==> config.mk <==
export PLATFORM = asap7
export DESIGN_NAME = theta_tracker
export DESIGN_NICKNAME = d
export VERILOG_FILES = /design/src/rtl/theta_tracker.sv
export SDC_FILE = /design/constraint.sdc
export NUM_CORES = 1
export LEC_CHECK = 0
export BUFFER_PORTS_ARGS = -buffer_cell BUFx2_ASAP7_75t_R
export CORE_AREA = 2 2 16.4 16.6
export CORNER = WC
export CTS_CLUSTER_SIZE = 14
export DETAILED_ROUTE_END_ITERATION = 8
export DIE_AREA = 0 0 18.4 18.6
export PLACE_DENSITY = 0.89
export SLEW_MARGIN = 10
export SYNTH_ARGS = -nofsm -noshare
export SYNTH_HDL_FRONTEND = slang
export SYNTH_SLANG_ARGS = --single-unit
==> constraint.sdc <==
# times in ps, capacitances in fF
create_clock -name clk_in -period 1300 [get_ports clk_in]
set_input_delay 260 -clock clk_in [delete_from_list [all_inputs] [get_ports clk_in]]
set_output_delay 260 -clock clk_in [all_outputs]
set_load 10 [all_outputs]
==> src/rtl/theta_tracker.sv <==
// theta_tracker: derives the POV slice index from a once-per-revolution hall index pulse.
// Each measured revolution length is split into ROTATIONAL_RES slices, remainder spread evenly.
module theta_tracker #(
  parameter int ROTATIONAL_RES = 1024,
  parameter int PERIOD_WIDTH = 32,
  parameter int MIN_PERIOD = 2 * ROTATIONAL_RES,
  parameter logic [PERIOD_WIDTH-1:0] TIMEOUT = {1'b1, {(PERIOD_WIDTH-1){1'b0}}}
) (
  input  logic                                clk_in,
  input  logic                                rst_in,
  input  logic                                hall_in,
  output logic [$clog2(ROTATIONAL_RES)-1:0]   theta,
  output logic                                locked,
  output logic                                slice_strobe,
  output logic                                rev_strobe,
  output logic [PERIOD_WIDTH-1:0]             period
);

  localparam int L = $clog2(ROTATIONAL_RES);
  localparam logic [PERIOD_WIDTH-1:0] ONE_P  = PERIOD_WIDTH'(1);
  localparam logic [PERIOD_WIDTH-1:0] MIN_M1 = PERIOD_WIDTH'(MIN_PERIOD - 1);
  localparam logic [PERIOD_WIDTH-1:0] TO_M1  = TIMEOUT - ONE_P;
  localparam logic [L:0]              RES_W  = ROTATIONAL_RES[L:0];
  localparam logic [L-1:0]            THETA_MAX = '1;
  localparam logic [L-1:0]            THETA_ONE = L'(1);

  typedef enum logic [1:0] {UNSEEN, MEASURE, LOCKED} state_t;

  state_t                  state_q;
  logic                    sync0_q, sync1_q, sync2_q, rise_q;
  logic [PERIOD_WIDTH-1:0] since_q, period_q, cnt_q;
  logic [L-1:0]            theta_q;
  logic [L:0]              acc_q;
  logic                    xtra_q, locked_q, slice_q, rev_q;

  logic                    accept_d, timeout_d, slice_end_d;
  logic [PERIOD_WIDTH-1:0] new_period_d, base_d;
  logic [L:0]              rem_d, sum_d;

  always_comb begin
    accept_d     = rise_q && ((state_q == UNSEEN) || (since_q >= MIN_M1));
    timeout_d    = since_q >= TO_M1;
    new_period_d = since_q + ONE_P;
    base_d       = period_q >> L;
    rem_d        = {1'b0, period_q[L-1:0]};
    sum_d        = acc_q + rem_d;
    slice_end_d  = (cnt_q + ONE_P) == (base_d + {{(PERIOD_WIDTH-1){1'b0}}, xtra_q});
  end

  // acc_q holds the accumulator after the current slice was evaluated; xtra_q is that slice's extra cycle.
  always_ff @(posedge clk_in) begin
    if (rst_in) begin
      state_q  <= UNSEEN;
      sync0_q  <= 1'b0;
      sync1_q  <= 1'b0;
      sync2_q  <= 1'b0;
      rise_q   <= 1'b0;
      since_q  <= '0;
      period_q <= '0;
      cnt_q    <= '0;
      theta_q  <= '0;
      acc_q    <= '0;
      xtra_q   <= 1'b0;
      locked_q <= 1'b0;
      slice_q  <= 1'b0;
      rev_q    <= 1'b0;
    end else begin
      sync0_q <= hall_in;
      sync1_q <= sync0_q;
      sync2_q <= sync1_q;
      rise_q  <= sync1_q & ~sync2_q;
      rev_q   <= accept_d;
      slice_q <= 1'b0;
      if (since_q != '1) since_q <= since_q + ONE_P;

      if (accept_d) begin
        since_q <= '0;
        theta_q <= '0;
        cnt_q   <= '0;
        xtra_q  <= 1'b0;
        if (state_q == UNSEEN) begin
          state_q <= MEASURE;
          acc_q   <= '0;
        end else begin
          // Slice 0 starts with an empty accumulator, so it never takes the extra cycle.
          state_q  <= LOCKED;
          period_q <= new_period_d;
          acc_q    <= {1'b0, new_period_d[L-1:0]};
          locked_q <= 1'b1;
          slice_q  <= 1'b1;
        end
      end else if (timeout_d) begin
        state_q  <= UNSEEN;
        locked_q <= 1'b0;
        theta_q  <= '0;
        period_q <= '0;
        cnt_q    <= '0;
        acc_q    <= '0;
        xtra_q   <= 1'b0;
      end else if ((state_q == LOCKED) && (theta_q != THETA_MAX)) begin
        if (slice_end_d) begin
          theta_q <= theta_q + THETA_ONE;
          cnt_q   <= '0;
          slice_q <= 1'b1;
          if (sum_d >= RES_W) begin
            xtra_q <= 1'b1;
            acc_q  <= sum_d - RES_W;
          end else begin
            xtra_q <= 1'b0;
            acc_q  <= sum_d;
          end
        end else begin
          cnt_q <= cnt_q + ONE_P;
        end
      end
    end
  end

  assign theta        = theta_q;
  assign locked       = locked_q;
  assign slice_strobe = slice_q;
  assign rev_strobe   = rev_q;
  assign period       = period_q;

endmodule

---- Yosys cells after proc, flatten, opt, wreduce, memory -nomap -nowiden ----
Cells that the tools add are included.
Widths: inputs -> output; s select.
storage, ports and cells
  flip-flop bits (word level) ............. 127
  latch bits .............................. 0
  memory bits (writable) .................. 0
  bits in read-only memories .............. 0
  bits of input ports ..................... 3
  word-level logic and storage cells ...... 64
  memories kept ........................... 0
operators by class
  add/sub/neg operators ................... 6
  $mul .................................... 0
  divide/modulo/power cells ............... 0
  $lt $le $gt $ge ......................... 3
  eq/ne operators ......................... 5
  shifts and indexed selects .............. 0
  muxes and demuxes ....................... 22
  bitwise logic cells ..................... 2
  reductions and logical operators ........ 12
operator list
  kind                    number
  $mux 32                 4
  $add 32x1->32 const B   2
  $mux 11                 5
  $eq 32x23->1            1
  $ge 32x11->1 const B    1
  $ge 32x31->1 const B    1
  $ne 32x32->1 const B    1
  $add 22x1->23           1
  $add 11x10->11          1
  $ge 11x11->1 const B    1
  $sub 11x11->11 const B  1
  $add 10x1->10 const B   1
  $mux 10                 1
  $ne 10x10->1 const B    1
  $mux 1                  9
  $mux 2                  3
  $reduce_and 2->1        3
  $reduce_bool 3->1       2
  $reduce_or 3->1         1
  $eq 2x2->1 const B      1
  $logic_and 1x1->1       2
  $logic_not 2->1         1
  $ne 2x2->1 const B      1
  $reduce_bool 2->1       1
  4 further kinds         4

---- Depth between registers and ports, before layout ----
  word-level depth ........................ 7
  depth in mapped cells ................... 15

---- Worst setup path after synthesis ----
No wires, ideal clock.
  kind .................................... reg2reg
  start ................................... register cnt_q[1]
  end ..................................... register theta_q[9] (netlist: theta[9])
  library setup time ...................... 29.9 ps
  data arrival time ....................... 725.3 ps
  data required time ...................... 1270.1 ps
  setup slack ............................. 544.8 ps
  stages on the path, launching flop included .. 12
  period minus slack after synthesis ...... 755.2 ps
  cells stage by stage .................... DFFHQNx1 > OR4x1 > BUFx2 > NOR3x1 > AND3x1 > XNOR2x2 > OR4x1 > OR4x1 > OR4x1 > BUFx3 > OR4x1 > AOI21x1
between the ends
  longest elaborated chain between the ends .. 3
ends and longest elaborated chain
  item                        line  text
  start: declaration          31    logic [PERIOD_WIDTH-1:0] since_q, period_q, cnt_q;
  start signal: assignment    113   cnt_q <= cnt_q + ONE_P;
  $add 32x1->32               47    slice_end_d = (cnt_q + ONE_P) == (base_d + {{(PERIOD_WIDTH-1){1'b0}}, xtra_q});
  $eq 32x23->1                47
  $reduce_and 2->1 (no line)  --
  end signal: assignment      102   theta_q <= theta_q + THETA_ONE;
  end: declaration            32    logic [L-1:0] theta_q;
No other way between the ends.
A chain may end at the register's enable or synchronous reset.

---- Worst setup path after layout ----
  start ................................... register cnt_q[1]
  end ..................................... register theta_q[7] (netlist: theta[7])
The elaborated chain is that of the path after synthesis.

==> summary.txt <==
Power
  – Peak supply drop: 0.870 mV
  – Cell leakage power: 1770 nW
  – P per Cell Area: ~1700 nW/um^2
  – Overall power: about 0.22 mW

Setup path
  – Critical Path Sink Type: flop
  – Arr. time, crit path: between 1000 and 1500 ps
  – WP buf/inv: 1
  – CP Class: reg2reg
  – Top delay family on crit path: simple AND/OR/NAND/NOR gates
  – CP Data Required Time: between 1000 and 1500 ps
  – Crit Reg-Reg Endpoint: theta[7]
  – CP Max Fanout: 17
  – CP Cell Sequence: OR4x1 > OR4x1 > OAI21x1 > AOI211x1 > OR4x1 > OR5x1 > OR4x1 > BUFx2 > OA31x2 > AOI211x1
  – Worst R2R Path Depth: 10
  – R2R setup slack: approximately 300 ps
  – Worst setup SP type: flop
  – Crit path largest cell delay: between 150 and 200 ps
  – CP max-delay cell: OR4x1
  – R2R Path Start: cnt_q[1]
  – Most frequent CP cell: OR4x1

Route
  – First drt pass iteration count: 6
  – Via count: between 8000 and 9000
  – Antenna violation net count after detailed routing: 0
  – Avg WL per Cell: approximately 2.3 um
  – Vias per inst: 7.99
  – Total Wirelength: between 2000 and 2500 um
  – DRT iter0 DRCs: about 230
  – Drt drc: 0

GRT
  – Most Crowded Layer GR: M3
  – M4 usage: approximately 2.5%
  – Gr ovfl total: 0
  – GR Util M3: about a fifth
  – Vias in the first global route: 7657
  – First-pass GRT wire length: ~3800 um
  – GR Util M2: between 10% and 20%
  – All-Layer GR Usage: around 8.4%
  – Largest net degree at the start of global routing: 33

Finish
  – Final #Nets: between 900 and 1000
  – Sequential cell area: ~37 sq um
  – Fin util: around 63%
  – Area grow syn2layout: 6.39%
  – ANT cells: 0
  – Layout cell share with drive strength beyond 1: 35.8%
  – Commonest non-fill, non-tap cell in the layout: DFFHQNx1
  – Area occupied by multi-input gates: 76.9 sq um
  – # fillers: ~940
  – Most frequent cells in the layout: 126 x DFFHQNx1, 77 x INVx1, 74 x XNOR2x2, 65 x OR3x1, 56 x BUFx2

Yosys
  – Mapped cell area: between 100 and 150 sq um
  – Yosys reg bits: ~130
  – Synth top area cells: DFFHQNx1 30%, XNOR2x2 9.7%, OR3x1 4.7%
  – Post-synth net total: 920
  – Top-area cell type share of the netlist area: between 30% and 40%
  – Synth warn: 1
  – Avg Cell Area, Syn: ~0.13 sq um
  – Sequential element share of the synthesized area: approximately 30%
  – Mapped Cells: just over 900
  – Library cells used by synthesis: 41
  – Cell accounting for the most synthesized area: DFFHQNx1

STA
  – Final Hold Fails: 0
  – Max Transition Viols Final: 0
  – Max Freq: between 1000 and 1500 MHz
  – Rel. slew slack: between 10 and 15%
  – Setup TNS Final: 0 ps
  – Period minus WS final: about 1000 ps
  – Part of the cycle the worst path needs: roughly three quarters
  – Setup Skew: between 9 and 10 ps
  – Final setup fails: 0
  – Unrepaired setup endpoints after global routing: no
  – Worst-margin pin slew: around 280 ps

Place
  – IO buf count: 47
  – DPL Wire Length: around 1800 um
  – Final Wtd Congestion: 0.611

Clock network
  – CTS Buffer Depth: 2
  – Num CTS Buffers: 17
  – CTS Hold Bufs: 0
  – Cells resized by post-CTS repair: 0
  – Setup Fix Bufs, Post-CTS: 0
  – Worst-path clk slew: 23 ps
  – TritonCTS Sinks: roughly 130
  – Root buf cell: BUFx4
  – Worst skew pair latency: around 130 ps
  – CTS tree: done
  – H-tree Lvls: 4

Floorplan
  – Die area: around 340 sq um
  – Placement Rows: 53
  – # IOs: 48
  – Initial Util: ~60%
  – Die Y: 18.6 um
  – DIE WIDTH: roughly 18 um
  – Core area: around 200 sq um

Worst hold path
  – HP Start: sync0_q
  – Min-Delay Endpoint: sync1_q
  – Worst hold stages: 1
  – Min-Delay Path Class: reg2reg

Job
  – Max-cap violations: 0

Run status
  – Outcome: completed
==> power breakdown <==
group	total (mW)	switching (mW)	internal, mW
Sequential	0.0968	0.00316	0.0933
Clock	0.0996	0.0402	0.0593
Combinational	0.0213	0.00977	0.0102
Total	0.218	0.0532	0.163
==> per-stage QoR <==
stage	instance area (sq um)	cells	hold WS (ps)	setup WS (ps)
final	130	1043	73.4	301
after global routing	130	1043	74.2	281
after CTS	130	1043	74.1	316
after detailed placement	124	1012	73.7	332
after global placement	124	1012	74.0	344
after floorplan	122	914	71.7	545
==> final cells by class <==
class | count | share of cell area (%)
clock buffers | 23 | 3.48
clock inverters | 8 | 0.944
inverters | 77 | 2.59
multi-input cells | 648 | 59.2
flip-flops and latches | 126 | 28.3
well taps | 106 | 2.38
repair buffers | 55 | 3.09
==> state kept, by name, summed over array words and instances (netlist names) <==
name	cells
acc_q	10
cnt_q	32
locked	1
period	32
rev_strobe	1
rise_q	1
since_q	32
slice_strobe	1
state_q	2
sync0_q	1
sync1_q	1
sync2_q	1
theta	10
xtra_q	1
==> how the worst max path moves through the flow <==
stage | startpoint | endpoint | slack (ps) | depth (start not counted)
global route | cnt_q[1] | theta[1] | 281 | 10
finish | cnt_q[1] | theta[7] | 301 | 10
global placement | cnt_q[1] | theta[5] | 344 | 10
detailed placement | cnt_q[1] | theta[7] | 332 | 10
CTS | cnt_q[1] | theta[7] | 316 | 10
floorplan | cnt_q[1] | theta[9] | 545 | 11
==> synth_stat cells, drive strengths merged <==
library cell,count
AOI22,1
BUF,63
AND3,23
OA211,9
OR2,39
OA222,1
OAI22,18
MAJ,12
OR4,48
OA31,11
INV,77
FA,3
AOI21,35
DFFHQN,126
XOR2,24
OR3,65
NAND3,2
NAND2,27
OA21,39
OR5,15
AND2,27
NOR2,40
AO21,32
AO221,1
AOI211,12
OAI21,32
AOI221,8
XNOR2,77
AO31,8
AO211,2
NOR3,13
AND5,6
AND4,17
AO32,1
==> worst reg2reg max path, stage by stage (launching register included) <==
cell	delay (ps)
DFFHQNx1	113
OR4x1	135
OR4x1	162
OAI21x1	81
AOI211x1	60
OR4x1	62
OR5x1	74
OR4x1	125
BUFx2	86
OA31x2	46
AOI211x1	22
==> cells by family after synthesis <==
logic type      synth area share, %
compound gates                 22.4
xor+xnor                       13.3
fa+ha+maj                      1.79
buf+inv                        6.90
flops                          30.1
simple gates                   25.5
==> layer usage <==
metal,up-vias,routed length [um]
M2,4548,839
M5,2,62
M1,3224,-
M7,-,0
M6,0,0
M4,64,206
M3,496,1300
(Power assumes the default switching activity.)
